--- src/rtl/udm_gpio_pkg.sv ---
// Shared constants and helpers for the UDM GPIO register block.
package udm_gpio_pkg;

  // Register byte offsets from the block base address.
  localparam logic [4:0] REG_OUT         = 5'h00;
  localparam logic [4:0] REG_IN          = 5'h04;
  localparam logic [4:0] REG_OUT_SET     = 5'h08;
  localparam logic [4:0] REG_OUT_CLR     = 5'h0C;
  localparam logic [4:0] REG_EDGE_STATUS = 5'h10;
  localparam logic [4:0] REG_EDGE_MASK   = 5'h14;
  localparam logic [4:0] REG_INFO        = 5'h18;
  localparam logic [4:0] REG_RSVD        = 5'h1C;

  // Version byte reported in the top byte of INFO.
  localparam logic [7:0] INFO_VERSION = 8'h01;

  // Expand a 4-bit byte enable into a 32-bit bit mask.
  function automatic logic [31:0] be_to_mask(input logic [3:0] be);
    logic [31:0] mask;
    mask = '0;
    for (int unsigned i = 0; i < 4; i++) begin
      mask[8*i +: 8] = {8{be[i]}};
    end
    return mask;
  endfunction

endpackage

--- src/rtl/udm_gpio_sync.sv ---
// Input synchroniser with one-cycle history and a post-reset arming counter.
module udm_gpio_sync
  import udm_gpio_pkg::*;
#(
  parameter int unsigned WIDTH  = 16,
  parameter int unsigned STAGES = 2
) (
  input  logic             i_clk,
  input  logic             i_rst_n,
  input  logic [WIDTH-1:0] i_gpio,
  output logic [WIDTH-1:0] o_sync,
  output logic [WIDTH-1:0] o_rise,
  output logic [WIDTH-1:0] o_fall,
  output logic             o_armed
);

  // The chain resets to zero, so the first STAGES+1 cycles can show false edges.
  localparam int unsigned ArmCount = STAGES + 1;

  logic [WIDTH-1:0] r_sync [STAGES];
  logic [WIDTH-1:0] r_prev;
  logic [3:0]       r_arm_cnt;
  logic             w_armed;

  // Flop chain that brings the asynchronous inputs into the clock domain.
  always_ff @(posedge i_clk or negedge i_rst_n) begin
    if (!i_rst_n) begin
      for (int unsigned i = 0; i < STAGES; i++) begin
        r_sync[i] <= '0;
      end
    end else begin
      r_sync[0] <= i_gpio;
      for (int unsigned i = 1; i < STAGES; i++) begin
        r_sync[i] <= r_sync[i-1];
      end
    end
  end

  // Previous synchronised sample for edge detection.
  always_ff @(posedge i_clk or negedge i_rst_n) begin
    if (!i_rst_n) begin
      r_prev <= '0;
    end else begin
      r_prev <= r_sync[STAGES-1];
    end
  end

  // Arm counter saturates once the chain and history hold real samples.
  always_ff @(posedge i_clk or negedge i_rst_n) begin
    if (!i_rst_n) begin
      r_arm_cnt <= '0;
    end else if (!w_armed) begin
      r_arm_cnt <= r_arm_cnt + 4'd1;
    end
  end

  assign w_armed = (r_arm_cnt == 4'(ArmCount));

  assign o_sync  = r_sync[STAGES-1];
  assign o_rise  = r_sync[STAGES-1] & ~r_prev;
  assign o_fall  = ~r_sync[STAGES-1] & r_prev;
  assign o_armed = w_armed;

endmodule

--- src/rtl/udm_gpio_regs.sv ---
// Register-mapped GPIO slave on the UDM memory bus: output register with
// set/clear aliases, synchronised inputs, sticky masked edge status, irq.
module udm_gpio_regs
  import udm_gpio_pkg::*;
#(
  parameter logic [31:0] ADDR_BASE   = 32'h0,
  parameter int unsigned OUT_WIDTH   = 16,
  parameter int unsigned IN_WIDTH    = 16,
  parameter int unsigned SYNC_STAGES = 2
) (
  input  logic                 clk_i,
  input  logic                 arst_n_i,
  input  logic                 bus_req_i,
  input  logic                 bus_we_i,
  input  logic [31:0]          bus_addr_bi,
  input  logic [3:0]           bus_be_bi,
  input  logic [31:0]          bus_wdata_bi,
  output logic                 bus_ack_o,
  output logic                 bus_resp_o,
  output logic [31:0]          bus_rdata_bo,
  input  logic [IN_WIDTH-1:0]  gpio_bi,
  output logic [OUT_WIDTH-1:0] gpio_bo,
  output logic                 irq_o
);

  localparam logic [31:0] InfoWord = {INFO_VERSION, 8'(SYNC_STAGES), 8'(IN_WIDTH),
                                      8'(OUT_WIDTH)};

  logic [OUT_WIDTH-1:0] r_out;
  logic [IN_WIDTH-1:0]  r_edge_status;
  logic [IN_WIDTH-1:0]  r_edge_mask;
  logic                 r_irq;
  logic                 r_resp;
  logic [31:0]          r_rdata;

  logic                 w_hit;
  logic                 w_wr;
  logic                 w_rd;
  logic [4:0]           w_offs;
  logic [31:0]          w_be_mask;
  logic [OUT_WIDTH-1:0] w_bm_out;
  logic [OUT_WIDTH-1:0] w_wd_out;
  logic [IN_WIDTH-1:0]  w_bm_in;
  logic [IN_WIDTH-1:0]  w_wd_in;
  logic [OUT_WIDTH-1:0] w_out_nxt;
  logic [IN_WIDTH-1:0]  w_mask_nxt;
  logic [IN_WIDTH-1:0]  w_status_nxt;
  logic [31:0]          w_rd_val;
  logic [IN_WIDTH-1:0]  w_sync;
  logic [IN_WIDTH-1:0]  w_rise;
  logic [IN_WIDTH-1:0]  w_fall;
  logic                 w_armed;
  logic                 w_unused_addr;

  udm_gpio_sync #(
    .WIDTH  (IN_WIDTH),
    .STAGES (SYNC_STAGES)
  ) u_sync (
    .i_clk   (clk_i),
    .i_rst_n (arst_n_i),
    .i_gpio  (gpio_bi),
    .o_sync  (w_sync),
    .o_rise  (w_rise),
    .o_fall  (w_fall),
    .o_armed (w_armed)
  );

  // Always ready: every request is accepted in the cycle it is presented.
  assign bus_ack_o = bus_req_i;

  // Sub-word address bits carry no meaning; registers are word aligned.
  assign w_unused_addr = ^bus_addr_bi[1:0];

  assign w_hit     = (bus_addr_bi[31:5] == ADDR_BASE[31:5]);
  assign w_offs    = {bus_addr_bi[4:2], 2'b00};
  assign w_wr      = bus_req_i & bus_we_i & w_hit;
  assign w_rd      = bus_req_i & ~bus_we_i;
  assign w_be_mask = be_to_mask(bus_be_bi);

  // Bits above the port widths are dropped here, so they never reach state.
  assign w_bm_out = OUT_WIDTH'(w_be_mask);
  assign w_wd_out = OUT_WIDTH'(bus_wdata_bi & w_be_mask);
  assign w_bm_in  = IN_WIDTH'(w_be_mask);
  assign w_wd_in  = IN_WIDTH'(bus_wdata_bi & w_be_mask);

  // Next-state for OUT and EDGE_MASK from byte-masked writes and aliases.
  always_comb begin
    w_out_nxt  = r_out;
    w_mask_nxt = r_edge_mask;
    if (w_wr) begin
      case (w_offs)
        REG_OUT:       w_out_nxt  = (r_out & ~w_bm_out) | w_wd_out;
        REG_OUT_SET:   w_out_nxt  = r_out | w_wd_out;
        REG_OUT_CLR:   w_out_nxt  = r_out & ~w_wd_out;
        REG_EDGE_MASK: w_mask_nxt = (r_edge_mask & ~w_bm_in) | w_wd_in;
        default: ;
      endcase
    end
  end

  // Sticky status: W1C first, then new edges OR in so a same-cycle edge wins.
  always_comb begin
    w_status_nxt = r_edge_status;
    if (w_wr && (w_offs == REG_EDGE_STATUS)) begin
      w_status_nxt = w_status_nxt & ~w_wd_in;
    end
    if (w_armed) begin
      w_status_nxt = w_status_nxt | w_rise | w_fall;
    end
  end

  // Read mux; write-only and reserved offsets return zero.
  always_comb begin
    w_rd_val = '0;
    case (w_offs)
      REG_OUT:         w_rd_val = 32'(r_out);
      REG_IN:          w_rd_val = 32'(w_sync);
      REG_EDGE_STATUS: w_rd_val = 32'(r_edge_status);
      REG_EDGE_MASK:   w_rd_val = 32'(r_edge_mask);
      REG_INFO:        w_rd_val = InfoWord;
      default:         w_rd_val = '0;
    endcase
  end

  // Architectural register state.
  always_ff @(posedge clk_i or negedge arst_n_i) begin
    if (!arst_n_i) begin
      r_out         <= '0;
      r_edge_mask   <= '0;
      r_edge_status <= '0;
      r_irq         <= 1'b0;
    end else begin
      r_out         <= w_out_nxt;
      r_edge_mask   <= w_mask_nxt;
      r_edge_status <= w_status_nxt;
      r_irq         <= |(r_edge_status & r_edge_mask);
    end
  end

  // One-cycle read response; misses still answer so the bus never stalls.
  always_ff @(posedge clk_i or negedge arst_n_i) begin
    if (!arst_n_i) begin
      r_resp  <= 1'b0;
      r_rdata <= '0;
    end else begin
      r_resp  <= w_rd;
      r_rdata <= (w_rd && w_hit) ? w_rd_val : 32'h0;
    end
  end

  assign gpio_bo      = r_out;
  assign bus_resp_o   = r_resp;
  assign bus_rdata_bo = r_rdata;
  assign irq_o        = r_irq;

endmodule

--- config.mk ---
export PLATFORM = asap7
export DESIGN_NAME = udm_gpio_regs
export DESIGN_NICKNAME = d
export VERILOG_FILES = /design/src/rtl/udm_gpio_pkg.sv /design/src/rtl/udm_gpio_sync.sv /design/src/rtl/udm_gpio_regs.sv
export SDC_FILE = /design/constraint.sdc
export NUM_CORES = 1
export LEC_CHECK = 0
export BUFFER_PORTS_ARGS = -buffer_cell BUFx4_ASAP7_75t_R
export CAP_MARGIN = 20
export CORE_ASPECT_RATIO = 1.1
export CORE_MARGIN = 3
export CORE_UTILIZATION = 60
export CORNER = BC
export CTS_CLUSTER_DIAMETER = 15
export DETAILED_ROUTE_END_ITERATION = 12
export PLACE_DENSITY_LB_ADDON = 0.08
export SKIP_LAST_GASP = 1
export SLEW_MARGIN = 20
export SYNTH_ARGS = -nofsm -noshare
export SYNTH_HDL_FRONTEND = slang
export SYNTH_SLANG_ARGS = --single-unit
--- constraint.sdc ---
# times in ps, capacitances in fF
create_clock -name clk_i -period 330 [get_ports clk_i]
set_input_delay 49.5 -clock clk_i [delete_from_list [all_inputs] [get_ports clk_i]]
set_output_delay 49.5 -clock clk_i [all_outputs]
set_load 2 [all_outputs]
Word-level counts from Yosys, hierarchy flattened

Cells that the tools add are included.

Multipliers: 0
Reduce and logical (&&, ||, !) cells: 8
$lt $le $gt $ge: 0
Bitwise gates (word level): 21
Eq/ne operators: 7
$add $sub $neg: 1
Divide/modulo/power cells: 0
Muxes and demuxes: 5
Shifts and indexed selects: 0

Operators with widths:

| operator              | count |
|---|---|
| $and A16 B16 Y16      | 8 |
| $pmux W25 S5          | 1 |
| $or A16 B16 Y16       | 5 |
| $not A16 Y16          | 4 |
| $pmux W16 S3          | 1 |
| $mux W16              | 2 |
| $mux W32              | 1 |
| $logic_not A27 Y1     | 1 |
| $reduce_or A16 Y1     | 1 |
| $eq A3 B3 Y1 const B  | 3 |
| $eq A3 B2 Y1 const B  | 2 |
| $logic_not A5 Y1      | 1 |
| $add A4 B1 Y4 const B | 1 |
| $eq A4 B2 Y1 const B  | 1 |
| $reduce_and A2 Y1     | 2 |
| $and A1 B1 Y1         | 3 |
| $eq A3 B1 Y1 const B  | 1 |
| $reduce_bool A3 Y1    | 1 |
| $logic_and A1 B1 Y1   | 2 |
| $not A1 Y1            | 1 |

Memories kept: 0
Register bits: 134
RAM bits: 0
Bits in latches: 0
Logic and storage cells: 52
Bits in read-only memories: 0
Output and inout bits: 51

Depth between registers and ports, before layout

Gate-level depths: netlist of run 1.

Word-level depth: 7
Gate-level depth with buffers: 7

Hierarchy

From an unflattened synthesis of run 1, not the netlist that was laid out.

Cells, all modules: 568
Area, all modules: 83.966 um^2

Modules (own cells, without submodules):

| module        | instances | cells each | area each (um^2) |
|---|---|---|---|
| udm_gpio_regs | 1         | 421        | 57.606 |
| udm_gpio_sync | 1         | 147        | 26.361 |

Worst setup path before layout of run 1

Ideal clock, no wire load.

Kind: input to register
From: input port bus_addr_bi[10]
To: register r_out[0], in the netlist gpio_bo[0]
Path slack: 115.2 ps
Arrival time: 200.2 ps
Stages on the path: 7
Required time: 315.3 ps
Buffers on the path: 2
Path through: OR4x1 > OR2x2 > OR5x1 > BUFx6f > NOR3x2 > BUFx3 > AO22x2

Longest elaborated chain between the ends: 3

RTL lines:

| what                               | RTL line             | text |
|---|---|---|
| start: declaration                 | udm_gpio_regs.sv:15  | `input logic [31:0] bus_addr_bi,` |
| $logic_not A27 Y1                  | udm_gpio_regs.sv:74  | `assign w_hit = (bus_addr_bi[31:5] == ADDR_BASE[31:5]);` |
| $and A1 B1 Y1                      | udm_gpio_regs.sv:76  | `assign w_wr = bus_req_i & bus_we_i & w_hit;` |
| $reduce_and A2 Y1 (no source line) | --                   |  |
| end signal: assignment             | udm_gpio_regs.sv:133 | `r_out <= w_out_nxt;` |
| end: declaration                   | udm_gpio_regs.sv:29  | `logic [OUT_WIDTH-1:0] r_out;` |

Every way passes these cells.
A chain may end at the register's enable or synchronous reset.

Worst setup path after layout of run 1

From: input port bus_addr_bi[24]
To: register r_edge_mask[1]

Longest elaborated chain between the ends: 3

RTL lines:

| what                               | RTL line             | text |
|---|---|---|
| $logic_not A27 Y1                  | udm_gpio_regs.sv:74  |  |
| $and A1 B1 Y1                      | udm_gpio_regs.sv:76  |  |
| $reduce_and A2 Y1 (no source line) | --                   |  |
| end signal: assignment             | udm_gpio_regs.sv:134 | `r_edge_mask <= w_mask_nxt;` |
| end: declaration                   | udm_gpio_regs.sv:31  | `logic [IN_WIDTH-1:0] r_edge_mask;` |

Every way passes these cells.

==> results.toml, run 1 <==
[outcome]
status = "finished clean"

[synth]
synth_area_um2 = 80.98
synth.distinct_cells = 28
yosysSeqAreaShare_pct = 55.71
synth.avg_cell_area_um2 = 0.1591
synth_cells = 509
synth_warnings = 1
synth_seq_cells = 119

[job]
cap_violations = 0

[worst_setup_path]
crit_path_start_kind = "primary input"
cp.required_ps = 373
worstSetupEndpointType = "flip-flop"
crit_arrival_ps = 252
ff2ff_setup_slack_ps = 126
crit_fanout = 19
path_class = "in -> reg"

[sta]
hold_violations = 0
slew_viol_final = 0
worst_slew_pin_slew_ps = 173.2
slew-limit-headroom_pct = 45.87
finalSetupViolCount = 0
min_period_ps = 209.3
fin_crit_sh_pct = 63.43
fin_skew_ps = 3.966
fmax_ghz = 4.778
rsz0062_at_grt = "false"
fin_setup_tns_ps = 0

[power_and_ir_drop]
leakagePower_nw = 52.35
vdd_drop_max_mv = 7.655
cellPowerDensity_mw_per_mm2 = 10570

[clock_tree]
max-clock-path-buffers = 2
h-tree-depth = 4
clk_pin_slew_worst_paths_ps = 12
cts_sinks = 119
clk_latency_ps = 62
cts_made_buffers = 17
clock-root-buffer = "BUFx4"
cts_resized = 0
cts_tree = "done"

[die]
die_w_um = 17.08
initial_core_util_pct = 61.88
dieArea_um2 = 310.5
core_um2 = 130.9
fp.dieH_um = 18.18
rows = 44
ios = 139

[final_layout]
drive_gt1_share_pct = 33.94
diodes = 0
fin_nets = 839
num-fill-cells = 629
fin_util_pct = 79.45
final_cell_area_um2 = 104.0
syn2layout_area_growth_pct = 28.39

[detailed_routing]
drc = 0
wl_mm = 1.993
vias = 5679
wl_m2_um = 521
wl_m3_um = 982
viasPerCell = 6.673
wl_per_cell_um = 2.342
ant_nets = 0
drtIter0Drc = 159
drt_pass1_iterations = 4
m4_length_um = 365

[global_route]
m2_usage_pct = 14.45
use_m4_pct = 5.118
gr-usage-m3_pct = 15.48
grt_use_total_pct = 7.796
top_usage_layer = "M3"
grt_overflow = 0
grt_pass1_vias = 5330
grt_max_degree = 62
grt_pass1_wl_mm = 2.991

[place]
placed_area_um2 = 97.23
dp_hpwl_mm = 1.457
io_buffers = 104
place.gp.congestion = 0.5565

[hold_path]
hp-class = "in -> reg"
[where the power goes]
group          internal, mW  switching [mW]
Sequential            0.386         0.00796
Clock                 0.331           0.252
Combinational        0.0546          0.0669
[per-stage QoR]
| stage | power [mW] | cells | worst slack [ps] | hold slack [ps] |
|---|---|---|---|---|
| floorplan | 0.4726 | 640 | 115.2 | 30.83 |
| global placement | 0.5138 | 796 | 71.60 | 30.89 |
| detailed placement | 0.5154 | 796 | 69.78 | 31.38 |
| CTS | 1.097 | 843 | 127.8 | 1.392 |
| global route | 1.127 | 851 | 121.1 | 0.7721 |
| finish | 1.098 | 851 | 120.7 | 3.444 |
[cells by family after synthesis]
logic type	count (synthesis)	synth area share, %
buffers and inverters	138	9.291
DFF	119	55.71
xor gates and xnor gates	17	3.367
AOI/OAI and AO/OA	128	19.57
and+or+nand+nor	105	11.96
other	2	0.1080
[worst paths after layout]
path | startpoint | end | depth (start not counted)
worst max-delay path | bus_addr_bi[24] | r_edge_mask[1] | 7
worst max register to register | u_sync.r_arm_cnt[2] | r_edge_status[12] | 3
worst min register to register | u_sync.r_sync[27] | u_sync.o_sync[11] | 1
max in group asynchronous | arst_n_i | r_edge_mask[8] | 3
min in group asynchronous | arst_n_i | u_sync.o_sync[4] | 2
worst min-delay path | gpio_bi[9] | u_sync.r_sync[25] | 2
[worst max-delay path, stage by stage]
cell and delay, ps:
BUFx4 16, OR4x1 30, NOR2x1 9, AND5x1 72, BUFx3 34, AO21x1 15
OA21x2 16
[timing repair]
| action | in CTS | in global routing |
|---|---|---|
| setup buffers | 0 | 0 |
| endpoints found under the hold margin | 16 | 8 |
| hold buffers | 16 | 8 |
[sequential cells by signal, summed over array words and instances (netlist names)]
signal,flops
bus_rdata_bo,17
bus_resp_o,1
gpio_bo,16
irq_o,1
r_edge_mask,16
r_edge_status,16
u_sync.o_sync,16
u_sync.r_arm_cnt,4
u_sync.r_prev,16
u_sync.r_sync,16
[routing by layer]
metal / vias to the layer above / part of all wire, %
M7: - / 0
M6: 0 / 0
M5: 4 / 6.2
M4: 86 / 18
M3: 511 / 49
M2: 3055 / 26
M1: 2023 / -
[synth_stat cells (all sizes together)]
cell       instances  share of area [%]
DFFASRHQN        119                 56
INV               94                5.1
OAI22             46                8.3
BUF               44                4.2
OA21              34                4.3
OR3               23                2.5
NOR2              20                2.2
AO21              19                2.1
AND2              18                1.9
AND3              17                1.8
AO22              16                2.8
XNOR2             16                3.2
OA22               8                1.4
OR4                8                1.0
AND4               6               0.76
NAND2              6               0.65
AOI21              3               0.43
OR2                3               0.32
OAI21              2               0.29
OR5                2               0.29
AND5               1               0.14
NOR3               1               0.36
TIEHI              1              0.054
TIELO              1              0.054
XOR2               1               0.20
[final cells by class]
class / instances / area (um2) / share of cell area, %
clock inverter: 13 / 1.385 / 1.332
multi-input combinational: 250 / 28.26 / 27.18
tie: 133 / 5.817 / 5.595
inverter: 94 / 4.112 / 3.955
sequential: 119 / 45.11 / 43.39
timing repair buffer: 136 / 13.12 / 12.62
clock buffer: 18 / 3.601 / 3.464
tap: 88 / 2.566 / 2.468
[layout by cell type, fill, tap and decap left out, types with 2 or more instances in the layout]
master	n
OAI21x1	2
INVx4	7
NAND2x1	6
AO22x2	11
AO21x1	19
TIEHIx1	119
OR2x2	3
AO22x1	5
BUFx10	16
INVx1	94
OR3x1	23
OA21x2	34
INVx3	2
XNOR2x2	16
BUFx3	7
OR5x1	2
DFFASRHQNx1	119
OA22x2	8
BUFx4	105
AND2x2	18
TIELOx1	14
INVx5	3
AND4x1	6
NOR2x1	20
OAI22x1	46
AND3x1	17
OR4x1	8
BUFx2	24
AOI21x1	3
No activity file was read; power rests on OpenSTA's default activity.
==> run 2, diff against run 1 <==
Settings changed: CORE_UTILIZATION 60 to 50.
Clock period 330 ps to 170 ps, I/O delays scaled along.
==> results.toml, run 2 (same netlist as run 1, synthesis figures left out) <==
[global_route]
grt_max_degree = 35
grt_overflow = 0
grt_pass1_wl_mm = 3.216
grt_use_total_pct = 7.417
grt_pass1_vias = 5891

[sta]
fin_skew_ps = 3.690
slew_viol_final = 0
rsz0062_at_grt = "true"
fin_setup_tns_ps = 0
hold_violations = 0
fmax_ghz = 6.020
worst_slew_pin_slew_ps = 112.8
slew-limit-headroom_pct = 64.74
whs_ps = 3.242
min_period_ps = 166.1
setup_slack_ps = 3.900
fin_crit_sh_pct = 97.71
finalSetupViolCount = 0

[worst_setup_path]
r2r_end = "r_edge_status[8]"
reg2reg_from = "u_sync.r_arm_cnt[2]"
worstSetupEndpointType = "output port"
path_class = "reg -> out"
crit_path_start_kind = "flip-flop"
cp.required_ps = 145
worstRegToRegCells = 4
ff2ff_setup_slack_ps = 18
crit_fanout = 2
crit_arrival_ps = 141

[job]
cap_violations = 0

[final_layout]
regArea_um2 = 45.11
multiInputGateArea_um2 = 28.43
largest_reg_flops = 17
instances_no_fill = 969
drive_gt1_share_pct = 42.50
num-fill-cells = 782
syn2layout_area_growth_pct = 40.98
final_cell_mix = "DFFASRHQNx1 (119), TIEHIx1 (119), BUFx4 (102)"
diodes = 0
fin_nets = 949

[clock_tree]
clock-root-buffer = "BUFx4"
max-clock-path-buffers = 2
clk_pin_slew_worst_paths_ps = 11
cts_tree = "done"
cts_sinks = 119
h-tree-depth = 4
clk_latency_ps = 62
cts_made_buffers = 17

[power_and_ir_drop]
vdd_drop_max_mv = 7.541
report.power.total_mw = 2.338
leakagePower_nw = 62.36
cellPowerDensity_mw_per_mm2 = 20480

[hold_path]
hold_depth = 4
holdCritStartpoint = "gpio_bi[1]"
hold_end = "u_sync.r_sync[17]"
hp-class = "in -> reg"

[detailed_routing]
ant_nets = 0
drtIter0Drc = 157
drc = 0
drt_pass1_iterations = 4
wl_per_cell_um = 2.162
wl_mm = 2.095
viasPerCell = 6.275
vias = 6080

[place]
dp_hpwl_mm = 1.571
io_buffers = 104
dp_cells = 832
pre_cts_ws_ps = -37.74
place.gp.congestion = 0.5905

[outcome]
status = "finished clean"

[die]
core_um2 = 156.8
fp.dieH_um = 19.35
rows = 48
initial_core_util_pct = 51.66
ios = 139
die_w_um = 18.13
dieArea_um2 = 350.8
run 2: changes by cell type in the layout (fill, tap and decap cells not counted), sizes merged:
cell     change
BUF        +119
INV          -8
CKINVDC      -1
run 2: what timing repair did:
item | in CTS | in global routing
setup endpoints to repair | 2 | 14
setup buffers | 2 | 13
hold buffers | 89 | 2
resized for setup | 0 | 3
endpoints found under the hold margin | 85 | 2
run 2: metal layers:
metal	vias up	routed length (um)	global-route usage, %
M7	-	0	0
M6	0	0	0
M5	0	115	2.754
M4	92	288	4.513
M3	400	1075	15.79
M2	3345	615	13.15
M1	2243	-	-
run 2: critical path, stage by stage (launching register included):
cell and delay (ps):
DFFASRHQNx1 45, INVx1 13, BUFx4 21
run 2: worst max path at each step:
| stage | startpoint | endpoint | slack, ps |
|---|---|---|---|
| after floorplan | bus_addr_bi[25] | gpio_bo[2] | -14 |
| after CTS | gpio_bo[0] | gpio_bo[0] | 0.4 |
| after global routing | gpio_bo[15] | gpio_bo[15] | -2 |
| after global placement | bus_addr_bi[27] | gpio_bo[14] | -36 |
| final | gpio_bo[0] | gpio_bo[0] | 4 |
| after detailed placement | bus_addr_bi[27] | gpio_bo[14] | -38 |
run 2: where the power goes:
group	internal [mW]	leakage [nW]	total, mW	switching [mW]
sequential	0.750	13.3	0.765	0.0154
clock	0.852	5.09	1.29	0.437
combinational	0.142	43.9	0.283	0.141
run 2: layout make-up:
| class | count | area share (%) |
|---|---|---|
| Multi-Input combinational cell | 250 | 24.90 |
| Tap cell | 96 | 2.452 |
| Timing Repair Buffer | 246 | 19.62 |
| Clock buffer | 27 | 4.521 |
| Inverter | 94 | 3.614 |
| Tie cell | 133 | 5.096 |
| Clock inverter | 4 | 0.2810 |
| Sequential cell | 119 | 39.51 |
run 2: stage by stage:
stage	cell area (um2)	utilization, %
floorplan	87.09	-
global placement	100.7	64.23
detailed placement	100.7	64.23
CTS	112.8	71.98
global route	114.2	72.82
finish	114.2	72.82
==> run 3, diff against run 2 <==
Settings changed: CORE_UTILIZATION 50 to 55.
Clock period 170 ps to 160 ps, I/O delays scaled along.
==> results.toml, run 3 (same netlist as run 1, synthesis figures left out) <==
[sta]
slew_viol_final = 0
fin_crit_sh_pct = 99.83
whs_ps = 2.018
min_period_ps = 159.7
hold_violations = 0
worst_slew_pin_slew_ps = 87.62
slew-limit-headroom_pct = 72.62
fmax_ghz = 6.261
rsz0062_at_grt = "true"
finalSetupViolCount = 0
fin_skew_ps = 3.744

[detailed_routing]
wl_mm = 2.095
drtIter0Drc = 147
drc = 0
vias = 6155
viasPerCell = 6.274
ant_nets = 0
wl_per_cell_um = 2.136
drt_pass1_iterations = 4

[global_route]
grt_overflow = 0
grt_pass1_vias = 6016
grt_use_total_pct = 7.810
grt_pass1_wl_mm = 3.195
grt_max_degree = 29

[final_layout]
num-fill-cells = 609
largest_reg_flops = 17
fin_nets = 964
drive_gt1_share_pct = 44.32
fin_util_pct = 81.30
diodes = 0
final_cell_mix = "DFFASRHQNx1 (119), TIEHIx1 (119), BUFx2 (94)"
syn2layout_area_growth_pct = 43.43

[worst_setup_path]
crit_fanout = 2
crit_family = "flip-flops"
path_class = "reg -> out"
slowest_delay_ps = 45
crit_arrival_ps = 136
slowest_stage = "DFFASRHQNx1"
worstSetupEndpointType = "output port"
path_buf_inv = 2
path_cells = "INVx1 -> BUFx4f"
cp.required_ps = 136
crit_path_start_kind = "flip-flop"

[clock_tree]
clk_pin_slew_worst_paths_ps = 11
cts_made_buffers = 17
clk_latency_ps = 62
cts_tree = "done"
h-tree-depth = 4
clock-root-buffer = "BUFx4"
max-clock-path-buffers = 2
cts_sinks = 119

[die]
fp.dieH_um = 18.73
ios = 139
core_um2 = 142.9
initial_core_util_pct = 56.68
die_w_um = 17.57
dieArea_um2 = 329.0
rows = 46

[place]
place.gp.congestion = 0.5862
io_buffers = 104
dp_hpwl_mm = 1.528

[outcome]
status = "finished clean"

[power_and_ir_drop]
vdd_drop_max_mv = 9.495
cellPowerDensity_mw_per_mm2 = 21650
leakagePower_nw = 65.81
report.power.total_mw = 2.515

[hold_path]
hp-class = "in -> reg"

[job]
cap_violations = 0
run 3: cell types whose count changed in the layout (fill, tap and decap cells not counted), moves of 2 or more:
cell	delta
INVx2	+6
INVx1	-6
BUFx6f	+7
BUFx4	-13
BUFx4f	+9
BUFx3	+13
INVx3	-2
run 3: tightest hold or removal path, stage by stage:
cell and delay [ps]:
BUFx2 10, BUFx2 12, BUFx4 17, BUFx2 13
run 3: path summary, 6_finish.rpt:
kind                                           from           endpoint  slack (ps)  cells after the start
worst min register to register    u_sync.r_sync[28]  u_sync.o_sync[12]          28                      1
worst max-delay path                    gpio_bo[12]        gpio_bo[12]         0.3                      2
max in group asynchronous                  arst_n_i    r_edge_mask[12]         112                      4
worst min-delay path                     gpio_bi[4]  u_sync.r_sync[20]           2                      4
worst max register to register  u_sync.r_arm_cnt[3]  r_edge_status[11]           8                      4
min in group asynchronous                  arst_n_i  u_sync.r_sync[23]           4                      4
run 3: routing by layer:
layer	GRT usage, %	share of wire, %	up-vias	wire (um)
M5	3.271	5.8	0	122
M2	13.42	26	3297	554
M7	0	0	-	0
M4	5.288	17	90	356
M6	0	0	0	0
M3	16.31	51	493	1061
M1	-	-	2275	-
run 3: layout make-up:
| type | count | area [um2] | share of cell area (%) |
|---|---|---|---|
| clock buffers | 29 | 5.409 | 4.657 |
| flip-flops and latches | 119 | 45.11 | 38.84 |
| clock inverters | 3 | 0.2624 | 0.2260 |
| inverters | 94 | 4.214 | 3.628 |
| repair buffers | 261 | 24.20 | 20.84 |
| well taps | 92 | 2.683 | 2.310 |
| multi-input cells | 250 | 28.45 | 24.49 |
| tie cells | 133 | 5.817 | 5.009 |
run 3: per-stage QoR:
stage | cell area, um2 | cells | setup TNS [ps] | setup slack (ps)
global route | 116.1 | 981 | -39.94 | -4.868
floorplan | 87.33 | 640 | -528.0 | -22.76
global placement | 100.9 | 829 | -2186 | -42.34
detailed placement | 100.9 | 829 | -2263 | -43.75
CTS | 115.3 | 974 | -0.3868 | -0.3868
finish | 116.1 | 981 | 0 | 0.2683
run 3: repair_timing:
item | 4_1_cts | 5_1_grt
pin swaps | 0 | 0
endpoints found under the hold margin | 79 | 1
endpoints found under the setup margin | 16 | 16
gates resized for setup | 16 | 10
setup buffers | 24 | 6
hold buffers | 89 | 1
run 3: where the power goes:
part,internal (mW),leakage (nW),switching [mW]
registers,0.797,13.3,0.0164
clock network,0.938,5.25,0.463
logic,0.150,47.2,0.151
total,1.88,65.8,0.630
